<file path="src/rtl/dec_syndrome_calc.sv">
// dec_syndrome_calc: folds a SECDED codeword chunk-wise into syndrome/parity and classifies it.
// rst is asynchronous and active-low.
module dec_syndrome_calc #(
  parameter int DATA_WIDTH  = 16,
  parameter int CHUNK_WIDTH = 8
) (
  input  logic                  clk,
  input  logic                  rst,
  input  logic                  in_valid,
  output logic                  in_ready,
  input  logic [DATA_WIDTH-1:0] codeword_in,
  output logic                  out_valid,
  input  logic                  out_ready,
  output logic [DATA_WIDTH-1:0] codeword,
  output logic                  areThereErrors,
  output logic                  isThereOneError,
  output logic [4:0]            whichColIsError
);
  localparam int NBEATS = DATA_WIDTH / CHUNK_WIDTH;
  localparam int BW = NBEATS > 1 ? $clog2(NBEATS) : 1;
  localparam logic [1:0] IDLE = 2'd0, CALC = 2'd1, HOLD = 2'd2;
  logic [1:0] state;
  logic [BW-1:0] beat_cnt;
  logic [DATA_WIDTH-1:0] data;
  logic [NBEATS-1:0][CHUNK_WIDTH-1:0] chunks;
  logic [CHUNK_WIDTH-1:0] chunk;
  logic [4:0] s, s_nxt, base;
  logic p, p_nxt, last, accept;
  assign chunks = data;
  assign chunk = chunks[beat_cnt];
  assign base = 5'(beat_cnt) * 5'(CHUNK_WIDTH);
  assign last = beat_cnt == BW'(NBEATS - 1);
  assign in_ready = state == IDLE || (state == HOLD && out_ready);
  assign accept = in_valid && in_ready;
  assign out_valid = state == HOLD;
  always_comb begin
    s_nxt = s;
    p_nxt = p;
    for (int i = 0; i < CHUNK_WIDTH; i++) begin
      s_nxt = chunk[i] ? s_nxt ^ (base + 5'(i)) : s_nxt;
      p_nxt = p_nxt ^ chunk[i];
    end
  end
  always_ff @(posedge clk or negedge rst)
    if (!rst) begin
      state           <= IDLE;
      beat_cnt        <= '0;
      data            <= '0;
      s               <= '0;
      p               <= 1'b0;
      codeword        <= '0;
      areThereErrors  <= 1'b0;
      isThereOneError <= 1'b0;
      whichColIsError <= '0;
    end else if (accept) begin
      data     <= codeword_in;
      s        <= '0;
      p        <= 1'b0;
      beat_cnt <= '0;
      state    <= CALC;
    end else if (state == HOLD && out_ready) begin
      state <= IDLE;
    end else if (state == CALC) begin
      s        <= s_nxt;
      p        <= p_nxt;
      beat_cnt <= last ? '0 : beat_cnt + 1'b1;
      if (last) begin
        state           <= HOLD;
        codeword        <= data;
        areThereErrors  <= s_nxt == 5'd0 && !p_nxt;
        isThereOneError <= p_nxt;
        whichColIsError <= s_nxt;
      end
    end
endmodule

</file>
<file path="config.mk">
export PLATFORM = ihp-sg13g2
export DESIGN_NAME = dec_syndrome_calc
export DESIGN_NICKNAME = d
export VERILOG_FILES = /design/src/rtl/dec_syndrome_calc.sv
export SDC_FILE = /design/constraint.sdc
export NUM_CORES = 1
export LEC_CHECK = 0
export ABC_AREA = 1
export CORE_MARGIN = 20
export CORE_UTILIZATION = 28
export CTS_CLUSTER_SIZE = 7
export DETAILED_ROUTE_END_ITERATION = 8
export DONT_BUFFER_PORTS = 1
export GPL_ROUTABILITY_DRIVEN = 0
export GPL_TIMING_DRIVEN = 0
export PLACE_DENSITY_LB_ADDON = 0.1
export SYNTH_ARGS = -nofsm -noshare
export SYNTH_HDL_FRONTEND = slang
export SYNTH_SLANG_ARGS = --single-unit
</file>
<file path="constraint.sdc">
create_clock -name clk -period 1.5 [get_ports clk]
set_input_delay 0.225 -clock clk [delete_from_list [all_inputs] [get_ports clk]]
set_output_delay 0.225 -clock clk [all_outputs]
set_load 0.01 [all_outputs]
</file>
==> metrics.txt, run 1 <==
# TYPE chip_impl_metric gauge
chip_impl_metric{name="grt_antenna_before_repair",unit=""} 0
chip_impl_metric{name="floorplan.die_area",unit="mm^2"} 0.0266
chip_impl_metric{name="grt_max_degree",unit=""} 47
chip_impl_info{name="critical_path_class",value="reg2reg"} 1
chip_impl_metric{name="postPlaceCellArea",unit="mm^2"} 0.00431
chip_impl_info{name="setup_repair_after_global_routing_missed_its_margin",value="true"} 1
chip_impl_metric{name="ys.warnings.count",unit=""} 1
chip_impl_info{name="beginning_of_the_critical_path",value="beat_cnt"} 1
chip_impl_info{name="cts-root-buf",value="buf_4"} 1
chip_impl_metric{name="numPlacedInstances",unit=""} 284
chip_impl_metric{name="dr.first_iter.drc_count",unit=""} 44
chip_impl_metric{name="syn-instance-count",unit=""} 275
chip_impl_metric{name="grt.overflow.total",unit=""} 0
chip_impl_metric{name="timing.final.crit_period",unit="ns"} 1.49
chip_impl_metric{name="max_fo_critical_path",unit=""} 7
chip_impl_metric{name="worstPathArrival",unit="ns"} 1.62
chip_impl_metric{name="drt-vias-per-instance",unit=""} 5.55
chip_impl_info{name="run_status",value="completed"} 1
chip_impl_metric{name="n_tap_cell",unit=""} 0
chip_impl_metric{name="grtUsageTotal",unit="%"} 4.81
chip_impl_info{name="tritoncts",value="done"} 1
chip_impl_metric{name="finalInstanceArea",unit="mm^2"} 0.00467
chip_impl_metric{name="reg_clk_slew_reported_paths",unit="ns"} 0.05
chip_impl_metric{name="postRouteWirelength",unit="um"} 8900
chip_impl_metric{name="die-height",unit="um"} 163
chip_impl_metric{name="worst-endpoint-required",unit="ns"} 1.63
chip_impl_info{name="r2r-start",value="beat_cnt"} 1
chip_impl_metric{name="worstRegToRegCells",unit=""} 13
chip_impl_metric{name="timing.slew.headroom",unit="%"} 86.1
chip_impl_metric{name="syn_area",unit="mm^2"} 0.00424
chip_impl_metric{name="via_total_after_detailed_routing",unit=""} 1738
chip_impl_metric{name="fin_util",unit="%"} 32.4
chip_impl_metric{name="detailedRoute.firstPassIterationCount",unit=""} 4
chip_impl_metric{name="fp-row-count",unit=""} 31
chip_impl_info{name="reg2reg_to",value="areThereErrors"} 1
chip_impl_metric{name="synth.yosys.seq_area_share",unit="%"} 53.1
chip_impl_metric{name="ctsLongestPathBuffers",unit=""} 2
chip_impl_metric{name="floorplan.io_pins",unit=""} 45
chip_impl_metric{name="fin_worst_skew",unit="ns"} 0.0107
chip_impl_metric{name="postCtsHoldBufs",unit=""} 0
chip_impl_metric{name="drv_cap",unit=""} 0
chip_impl_metric{name="share_of_layout_cells_above_drive_strength_1",unit="%"} 12.5
chip_impl_metric{name="clock_latency",unit="ns"} 0.24
chip_impl_metric{name="clkSinkCount",unit=""} 46
chip_impl_metric{name="core_area",unit="mm^2"} 0.0144
chip_impl_metric{name="flop_to_flop_setup_slack",unit="ns"} 0.01
chip_impl_metric{name="worst_slew_pin_slew",unit="ns"} 0.349
chip_impl_metric{name="finalHoldViolCount",unit=""} 0
chip_impl_metric{name="max_freq",unit="MHz"} 672
chip_impl_metric{name="antennaDiodeCount",unit=""} 0
chip_impl_metric{name="ys_seq_elements",unit=""} 46
chip_impl_metric{name="hpwlAfterDp",unit="um"} 6790
chip_impl_metric{name="tritoncts.num_buffers",unit=""} 9
chip_impl_metric{name="drcViolationCount",unit=""} 0
chip_impl_metric{name="layout.cells.non_filler",unit=""} 313
chip_impl_info{name="critPathCaptureType",value="register"} 1
chip_impl_metric{name="wl_per_instance",unit="um"} 28.4
chip_impl_metric{name="mappedNetlistNets",unit=""} 295
chip_impl_info{name="crit_end",value="areThereErrors"} 1
chip_impl_metric{name="grt_pass1_wl",unit="um"} 13500
chip_impl_metric{name="port_buffers",unit=""} 0
chip_impl_metric{name="final.period_utilization",unit="%"} 99.2
chip_impl_metric{name="max_fanout_violation_count",unit=""} 0
chip_impl_info{name="hold_removal_path_class",value="in2reg"} 1
chip_impl_metric{name="die_w",unit="um"} 163
chip_impl_metric{name="final_net_count",unit=""} 333
chip_impl_metric{name="cts_max_level",unit=""} 3
chip_impl_metric{name="netlist-cell-type-count",unit=""} 21
chip_impl_metric{name="area_growth",unit="%"} 10.1
chip_impl_info{name="final_cell_mix",value="nand2_1 (77), dfrbpq_1 (45), inv_1 (30), buf_1 (25), nor2_1 (24)"} 1
chip_impl_metric{name="start_util",unit="%"} 29.4
chip_impl_metric{name="synth_area_per_cell",unit="um^2"} 15.4
chip_impl_metric{name="report.final.slew_viol_count",unit=""} 0
chip_impl_metric{name="grt_pass1_vias",unit=""} 1905
chip_impl_metric{name="antenna_violating_nets_remaining",unit=""} 0
chip_impl_info{name="setup.worst_path.start_class",value="register"} 1
chip_impl_metric{name="final_setup_violation_count",unit=""} 0
chip_impl_info{name="mostFrequentLayoutCell",value="nand2_1"} 1
## synthesized netlist by cell type (all sizes together)
master,count,area (um^2)
inv,30,165
nand2,84,613
dfrbpq,46,2250
a22oi,1,10.8
nand3,10,90.7
a21oi,18,163
buf,10,149
a21o,1,12.7
o21ai,21,191
xnor2,16,232
mux2,5,90.7
tielo,1,7.26
xor2,1,14.5
nor2,27,200
nand2b,3,38.1
nor3,1,9.07
## stage by stage
stage | hold WS (ns) | TNS, ns | worst slack (ns)
final | 0.0745 | 0 | 0.0117
after global routing | 0.0549 | -0.508 | -0.114
after CTS | 0.0556 | -0.0506 | -0.0256
after detailed placement | 0.300 | -4.32 | -0.315
after global placement | 0.297 | -1.23 | -0.131
after floorplan | 0.278 | 0 | 0.141
## metal layers
layer	track usage, %	wire (um)
Metal4	0	35
Metal2	11.5	4700
Metal5	0	0
Metal3	8.09	4170
## layout make-up
class                      count  area (um^2)
fill                         965         9730
sequential                    46         2260
multi-input combinational    188         1710
timing repair buffer          28          281
inverter                      30          167
clock buffer                   9          131
buffer                         9          107
clock inverter                 2         10.9
tie                            1         7.26
## registers in the layout (all words and copies together) (netlist names)
register	count
whichColIsError	4
p	1
isThereOneError	1
areThereErrors	1
chunks	16
beat_cnt	1
state	2
codeword	16
s	4
## worst max-delay path, cell delays in order (launching register included)
cell and delay, ns:
dfrbpq_2 0.23, buf_16 0.09, buf_16 0.07, o21ai_1 0.16, xnor2_1 0.13, buf_2 0.12, xnor2_1 0.13, buf_1 0.11
nand2b_2 0.05, nand3_1 0.05, nand2_2 0.07, nor2_2 0.05, nand3_1 0.08, nand2_1 0.04
## cells by family after synthesis
group | count (synthesis) | synth area share, %
other | 1 | 0.171
AO/OA/AOI/OAI | 41 | 8.90
flip-flops | 46 | 53.1
buffers and inverters | 40 | 7.40
XOR/XNOR | 17 | 5.82
AND/OR/NAND/NOR | 125 | 22.4
multiplexers | 5 | 2.14
## timing repair
| action | 4_1_cts | 5_1_grt |
|---|---|---|
| endpoints found under the setup margin | 22 | 18 |
| setup buffers | 12 | 7 |
| hold endpoints to repair | 0 | 0 |
| pin swaps | 7 | 7 |
| resized for setup | 12 | 15 |
## worst min path at each step
stage	start	to	cells after the start
2_1_floorplan	p	p	2
3_3_place_gp	s[2]	s[2]	2
3_5_place_dp	s[2]	s[2]	2
4_1_cts	codeword_in[1]	chunks[1]	2
5_1_grt	codeword_in[1]	chunks[1]	2
6_report	codeword_in[1]	chunks[1]	2
Power of run 1 is left out: the tool's default activity adds up to more than one toggle a clock period on the data nets, which glitch-free logic cannot reach.
==> inputs of run 2 (changes only) <==
--- a/config.mk
+++ b/config.mk
@@ -6,6 +6,7 @@
 export NUM_CORES = 1
 export LEC_CHECK = 0
 export ABC_AREA = 1
+export CORE_ASPECT_RATIO = 1.4
 export CORE_MARGIN = 20
 export CORE_UTILIZATION = 28
 export CTS_CLUSTER_SIZE = 7
==> metrics.txt, run 2 (synthesized netlist as in run 1, its figures left out) <==
# TYPE chip_impl_metric gauge
chip_impl_metric{name="dr.first_iter.drc_count",unit=""} 93
chip_impl_metric{name="antenna_violating_nets_remaining",unit=""} 0
chip_impl_info{name="setup.worst_path.start_class",value="register"} 1
chip_impl_info{name="path_delay_family",value="buffers and inverters"} 1
chip_impl_metric{name="grt.overflow.total",unit=""} 0
chip_impl_metric{name="worstPathArrival",unit="ns"} 1.49
chip_impl_metric{name="postRouteWirelength",unit="um"} 9560
chip_impl_metric{name="core_area",unit="mm^2"} 0.0145
chip_impl_metric{name="floorplan.die_area",unit="mm^2"} 0.0267
chip_impl_info{name="critical_path_class",value="reg2reg"} 1
chip_impl_info{name="tritoncts",value="done"} 1
chip_impl_info{name="r2r-start",value="beat_cnt"} 1
chip_impl_info{name="hold_removal_path_class",value="in2async"} 1
chip_impl_metric{name="ctsLongestPathBuffers",unit=""} 2
chip_impl_metric{name="reg_clk_slew_reported_paths",unit="ns"} 0.03
chip_impl_metric{name="via_total_after_detailed_routing",unit=""} 1803
chip_impl_metric{name="clkSinkCount",unit=""} 46
chip_impl_metric{name="clock_latency",unit="ns"} 0.18
chip_impl_metric{name="cts_max_level",unit=""} 3
chip_impl_metric{name="final_setup_violation_count",unit=""} 0
chip_impl_metric{name="multi_input_comb_area",unit="mm^2"} 0.00170
chip_impl_metric{name="flop_to_flop_setup_slack",unit="ns"} 0.06
chip_impl_metric{name="start_util",unit="%"} 29.2
chip_impl_info{name="crit_chain",value="buf_16 -> buf_16 -> o21ai_1 -> xnor2_1 -> buf_1 -> xnor2_1 -> buf_1 -> nand2b_2 -> nand3_1 -> nand2_2 -> nor2_2 -> nand3_1 -> nand2_1"} 1
chip_impl_metric{name="detailedRoute.firstPassIterationCount",unit=""} 4
chip_impl_metric{name="timing.final.crit_period",unit="ns"} 1.44
chip_impl_info{name="run_status",value="completed"} 1
chip_impl_metric{name="die-height",unit="um"} 186
chip_impl_metric{name="worst_slew_pin_slew",unit="ns"} 0.281
chip_impl_metric{name="seq_area",unit="mm^2"} 0.00226
chip_impl_metric{name="final.fill_count",unit=""} 994
chip_impl_metric{name="final_net_count",unit=""} 333
chip_impl_metric{name="post-route-worst-setup-slack",unit="ns"} 0.0649
chip_impl_metric{name="die_w",unit="um"} 144
chip_impl_metric{name="port_buffers",unit=""} 0
chip_impl_metric{name="hold_ws",unit="ns"} 0.147
chip_impl_metric{name="fin_util",unit="%"} 32.8
chip_impl_metric{name="place_ws",unit="ns"} -0.389
chip_impl_metric{name="antennaDiodeCount",unit=""} 0
chip_impl_info{name="cts-root-buf",value="buf_8"} 1
chip_impl_metric{name="wl_per_instance",unit="um"} 30.6
chip_impl_metric{name="n_tap_cell",unit=""} 0
chip_impl_metric{name="grt_antenna_before_repair",unit=""} 0
chip_impl_metric{name="report.final.slew_viol_count",unit=""} 0
chip_impl_metric{name="timing.slew.headroom",unit="%"} 88.8
chip_impl_metric{name="worst-endpoint-required",unit="ns"} 1.56
chip_impl_metric{name="grt_max_degree",unit=""} 47
chip_impl_metric{name="grtUsageTotal",unit="%"} 5.17
chip_impl_metric{name="max_fanout_violation_count",unit=""} 0
chip_impl_metric{name="final.period_utilization",unit="%"} 95.7
chip_impl_metric{name="floorplan.io_pins",unit=""} 45
chip_impl_info{name="cp_slowest_cell",value="dfrbpq_2"} 1
chip_impl_metric{name="drv_cap",unit=""} 0
chip_impl_metric{name="max_fo_critical_path",unit=""} 8
chip_impl_info{name="setup_repair_after_global_routing_missed_its_margin",value="true"} 1
chip_impl_metric{name="share_of_layout_cells_above_drive_strength_1",unit="%"} 12.5
chip_impl_metric{name="fp-row-count",unit=""} 37
chip_impl_info{name="mostFrequentLayoutCell",value="nand2_1"} 1
chip_impl_metric{name="area_growth",unit="%"} 12.2
chip_impl_metric{name="tritoncts.num_buffers",unit=""} 9
chip_impl_metric{name="worst_path_largest_cell_delay",unit="ns"} 0.22
chip_impl_metric{name="cp_num_buf_inv",unit=""} 4
chip_impl_metric{name="drcViolationCount",unit=""} 0
chip_impl_metric{name="worstRegToRegCells",unit=""} 13
chip_impl_metric{name="setup_total_negative_slack",unit="ns"} 0
chip_impl_metric{name="grt_pass1_wl",unit="um"} 14200
chip_impl_metric{name="fin_worst_skew",unit="ns"} 0.00273
chip_impl_metric{name="hpwlAfterDp",unit="um"} 7320
chip_impl_info{name="final_cell_mix",value="nand2_1 (76), dfrbpq_1 (45), inv_1 (29), buf_1 (25), nor2_1 (24)"} 1
chip_impl_info{name="reg2reg_to",value="areThereErrors"} 1
chip_impl_metric{name="drt-vias-per-instance",unit=""} 5.76
chip_impl_metric{name="max_freq",unit="MHz"} 697
chip_impl_info{name="critPathCaptureType",value="register"} 1
chip_impl_metric{name="finalHoldViolCount",unit=""} 0
chip_impl_metric{name="grt_pass1_vias",unit=""} 1906
-- run 2: worst max path at each step --
stage	startpoint	to	slack (ns)	depth (start not counted)
6_report	beat_cnt	areThereErrors	0.06	13
2_1_floorplan	beat_cnt	areThereErrors	0.14	11
3_5_place_dp	state[0]	codeword[8]	-0.39	10
3_3_place_gp	state[0]	codeword[7]	-0.15	8
5_1_grt	beat_cnt	areThereErrors	-0.06	13
4_1_cts	state[0]	codeword[3]	0.006	9
-- run 2: worst register-to-register path, delay by kind of cell (launching register included) --
family / cells / stage delay, ns
compound gates: 1 / 0.15
xor+xnor: 2 / 0.24
buf+inv: 4 / 0.36
flops: 1 / 0.22
simple gates: 6 / 0.35
-- run 2: metal layers --
| metal | routed length, um | track usage, % |
|---|---|---|
| Metal3 | 3980 | 7.56 |
| Metal4 | 216 | 0 |
| Metal5 | 0 | 0 |
| Metal2 | 5370 | 14.0 |
-- run 2: timing repair --
| action | 4_1_cts | 5_1_grt |
|---|---|---|
| pin swaps | 10 | 10 |
| resized for setup | 19 | 13 |
| hold buffers | 0 | 0 |
| endpoints found under the setup margin | 24 | 20 |
| setup buffers | 9 | 10 |
-- run 2: layout make-up --
| cell class | instances | area share (%) |
|---|---|---|
| Sequential cell | 46 | 47.4 |
| Clock buffer | 9 | 4.46 |
| Buffer | 9 | 2.29 |
| Tie cell | 1 | 0.153 |
| Timing Repair Buffer | 28 | 6.10 |
| Clock inverter | 2 | 0.229 |
| Multi-Input combinational cell | 188 | 35.8 |
| Inverter | 30 | 3.55 |
-- run 2: stage by stage --
stage / cells / area, um^2
6_report: 313 / 4760
5_1_grt: 313 / 4760
4_1_cts: 303 / 4610
3_5_place_dp: 284 / 4310
3_3_place_gp: 275 / 4240
2_1_floorplan: 275 / 4240
Power of run 2 is left out for the same reason.
==> inputs of run 3 (changes only) <==
--- a/config.mk
+++ b/config.mk
@@ -15,6 +15,7 @@
 export GPL_ROUTABILITY_DRIVEN = 0
 export GPL_TIMING_DRIVEN = 0
 export PLACE_DENSITY_LB_ADDON = 0.1
+export REMOVE_ABC_BUFFERS = 1
 export SYNTH_ARGS = -nofsm -noshare
 export SYNTH_HDL_FRONTEND = slang
 export SYNTH_SLANG_ARGS = --single-unit
==> metrics.txt, run 3 (synthesized netlist as in run 1, its figures left out) <==
# TYPE chip_impl_metric gauge
chip_impl_metric{name="clock_latency",unit="ns"} 0.18
chip_impl_info{name="beginning_of_the_critical_path",value="beat_cnt"} 1
chip_impl_metric{name="wl_per_instance",unit="um"} 27.4
chip_impl_info{name="r2r-start",value="beat_cnt"} 1
chip_impl_metric{name="max_fanout_violation_count",unit=""} 0
chip_impl_metric{name="via_total_after_detailed_routing",unit=""} 1678
chip_impl_info{name="run_status",value="completed"} 1
chip_impl_info{name="setup.worst_path.start_class",value="register"} 1
chip_impl_info{name="final_cell_mix",value="nand2_1 (69), dfrbpq_1 (45), inv_1 (29), nor2_1 (23), o21ai_1 (21)"} 1
chip_impl_metric{name="clkSinkCount",unit=""} 46
chip_impl_metric{name="core_area",unit="mm^2"} 0.0145
chip_impl_metric{name="final_net_count",unit=""} 319
chip_impl_info{name="hold_removal_path_class",value="in2async"} 1
chip_impl_metric{name="worst_path_largest_cell_delay",unit="ns"} 0.22
chip_impl_metric{name="final_setup_violation_count",unit=""} 0
chip_impl_metric{name="grt_antenna_before_repair",unit=""} 0
chip_impl_metric{name="postRouteWirelength",unit="um"} 8190
chip_impl_metric{name="gr-usage-metal4",unit="%"} 0
chip_impl_metric{name="timing.final.crit_period",unit="ns"} 1.38
chip_impl_metric{name="antennaDiodeCount",unit=""} 0
chip_impl_metric{name="n_tap_cell",unit=""} 0
chip_impl_info{name="grt-busiest-layer",value="Metal2"} 1
chip_impl_info{name="mostFrequentLayoutCell",value="nand2_1"} 1
chip_impl_metric{name="ctsLongestPathBuffers",unit=""} 2
chip_impl_metric{name="grt_max_degree",unit=""} 47
chip_impl_metric{name="die-height",unit="um"} 186
chip_impl_metric{name="antenna_violating_nets_remaining",unit=""} 0
chip_impl_metric{name="die_w",unit="um"} 144
chip_impl_metric{name="share_of_layout_cells_above_drive_strength_1",unit="%"} 14.0
chip_impl_metric{name="detailedRoute.firstPassIterationCount",unit=""} 4
chip_impl_metric{name="drt-vias-per-instance",unit=""} 5.61
chip_impl_metric{name="hold_ws",unit="ns"} 0.148
chip_impl_metric{name="global_route.usage.metal2",unit="%"} 11.5
chip_impl_metric{name="grt.overflow.total",unit=""} 0
chip_impl_info{name="tritoncts",value="done"} 1
chip_impl_metric{name="postCtsHoldBufs",unit=""} 0
chip_impl_metric{name="final.period_utilization",unit="%"} 92.1
chip_impl_info{name="setup_repair_after_global_routing_missed_its_margin",value="true"} 1
chip_impl_metric{name="max_fo_critical_path",unit=""} 3
chip_impl_metric{name="flop_to_flop_setup_slack",unit="ns"} 0.12
chip_impl_metric{name="finalHoldViolCount",unit=""} 0
chip_impl_metric{name="floorplan.io_pins",unit=""} 45
chip_impl_info{name="critical_path_class",value="reg2reg"} 1
chip_impl_metric{name="grtUsagemetal3",unit="%"} 6.85
chip_impl_metric{name="hpwlAfterDp",unit="um"} 6260
chip_impl_metric{name="area_growth",unit="%"} 8.64
chip_impl_metric{name="dr.first_iter.drc_count",unit=""} 64
chip_impl_metric{name="cts_max_level",unit=""} 3
chip_impl_metric{name="drcViolationCount",unit=""} 0
chip_impl_metric{name="grtUsageTotal",unit="%"} 4.43
chip_impl_metric{name="reg_clk_slew_reported_paths",unit="ns"} 0.03
chip_impl_metric{name="fp-row-count",unit=""} 37
chip_impl_info{name="reg2reg_to",value="areThereErrors"} 1
chip_impl_metric{name="timing.slew.headroom",unit="%"} 90.2
chip_impl_metric{name="worstPathArrival",unit="ns"} 1.44
chip_impl_metric{name="port_buffers",unit=""} 0
chip_impl_info{name="crit_chain",value="buf_1 -> o21ai_1 -> xnor2_1 -> buf_2 -> xnor2_1 -> nand2_1 -> nand2_2 -> nor2_2 -> nand2_2 -> nor2_2 -> nand3_1 -> nand2_1"} 1
chip_impl_metric{name="max_freq",unit="MHz"} 724
chip_impl_metric{name="tritoncts.num_buffers",unit=""} 9
chip_impl_info{name="cp_slowest_cell",value="o21ai_1"} 1
chip_impl_info{name="crit_end",value="areThereErrors"} 1
chip_impl_metric{name="drv_cap",unit=""} 0
chip_impl_metric{name="start_util",unit="%"} 29.2
chip_impl_metric{name="fin_worst_skew",unit="ns"} 0.00213
chip_impl_info{name="cts-root-buf",value="buf_8"} 1
chip_impl_metric{name="floorplan.die_area",unit="mm^2"} 0.0267
chip_impl_metric{name="report.final.slew_viol_count",unit=""} 0
chip_impl_metric{name="worst_slew_pin_slew",unit="ns"} 0.245
chip_impl_metric{name="grt_pass1_vias",unit=""} 1788
chip_impl_metric{name="worst-endpoint-required",unit="ns"} 1.56
chip_impl_metric{name="worstRegToRegCells",unit=""} 12
chip_impl_metric{name="grt_pass1_wl",unit="um"} 12400
chip_impl_info{name="critPathCaptureType",value="register"} 1
-- run 3: through the flow --
step                      setup slack, ns  cell area, um^2  utilization, %  std cells  TNS, ns
after floorplan                    -0.435             4090               -        265    -2.30
after global placement              -1.44             4090            28.2        265   -33.33
after detailed placement           -0.491             4190            28.9        279    -4.21
after CTS                         0.00269             4500            31.0        293        0
after global routing              -0.0187             4610            31.8        299  -0.0258
final                               0.118             4610            31.8        299        0
-- run 3: how the worst min path moves through the flow --
stage                    start    endpoint  slack [ns]  depth (start not counted)
2_1_floorplan                p           p        0.28                          2
3_3_place_gp              s[2]        s[2]        0.29                          2
3_5_place_dp              s[2]        s[2]        0.30                          2
4_1_cts        codeword_in[14]  chunks[14]        0.13                          2
5_1_grt        codeword_in[13]  chunks[13]        0.13                          2
6_report                   rst   chunks[9]        0.15                          0
-- run 3: layout make-up --
type | instances | area [um^2]
multi-input combinational | 188 | 1730
tie | 1 | 7.26
clock inverter | 2 | 10.9
clock buffer | 9 | 212
timing repair buffer | 23 | 220
sequential | 46 | 2260
fill | 986 | 9890
inverter | 30 | 169
-- run 3: routing by layer --
layer,share of wire (%),wire length [um],vias up
Metal5,0,0,-
Metal2,56,4580,721
Metal1,-,-,943
Metal3,43,3530,14
Metal4,0.93,76,0
-- run 3: what timing repair did --
action | 4_1_cts | 5_1_grt
endpoints found under the hold margin | 0 | 0
setup buffers | 3 | 6
gates cloned | 0 | 0
resized for setup | 17 | 16
pin swaps | 3 | 4
setup endpoints to repair | 26 | 5
-- run 3: worst max-delay path, delay by kind of cell, from the launching register on --
kind,cells,cell delay [ns]
buffers and inverters,2,0.20
and+or+nand+nor,7,0.42
AOI/OAI and AO/OA,1,0.22
DFF,1,0.19
xor gates and xnor gates,2,0.24
Power of run 3 is left out for the same reason.
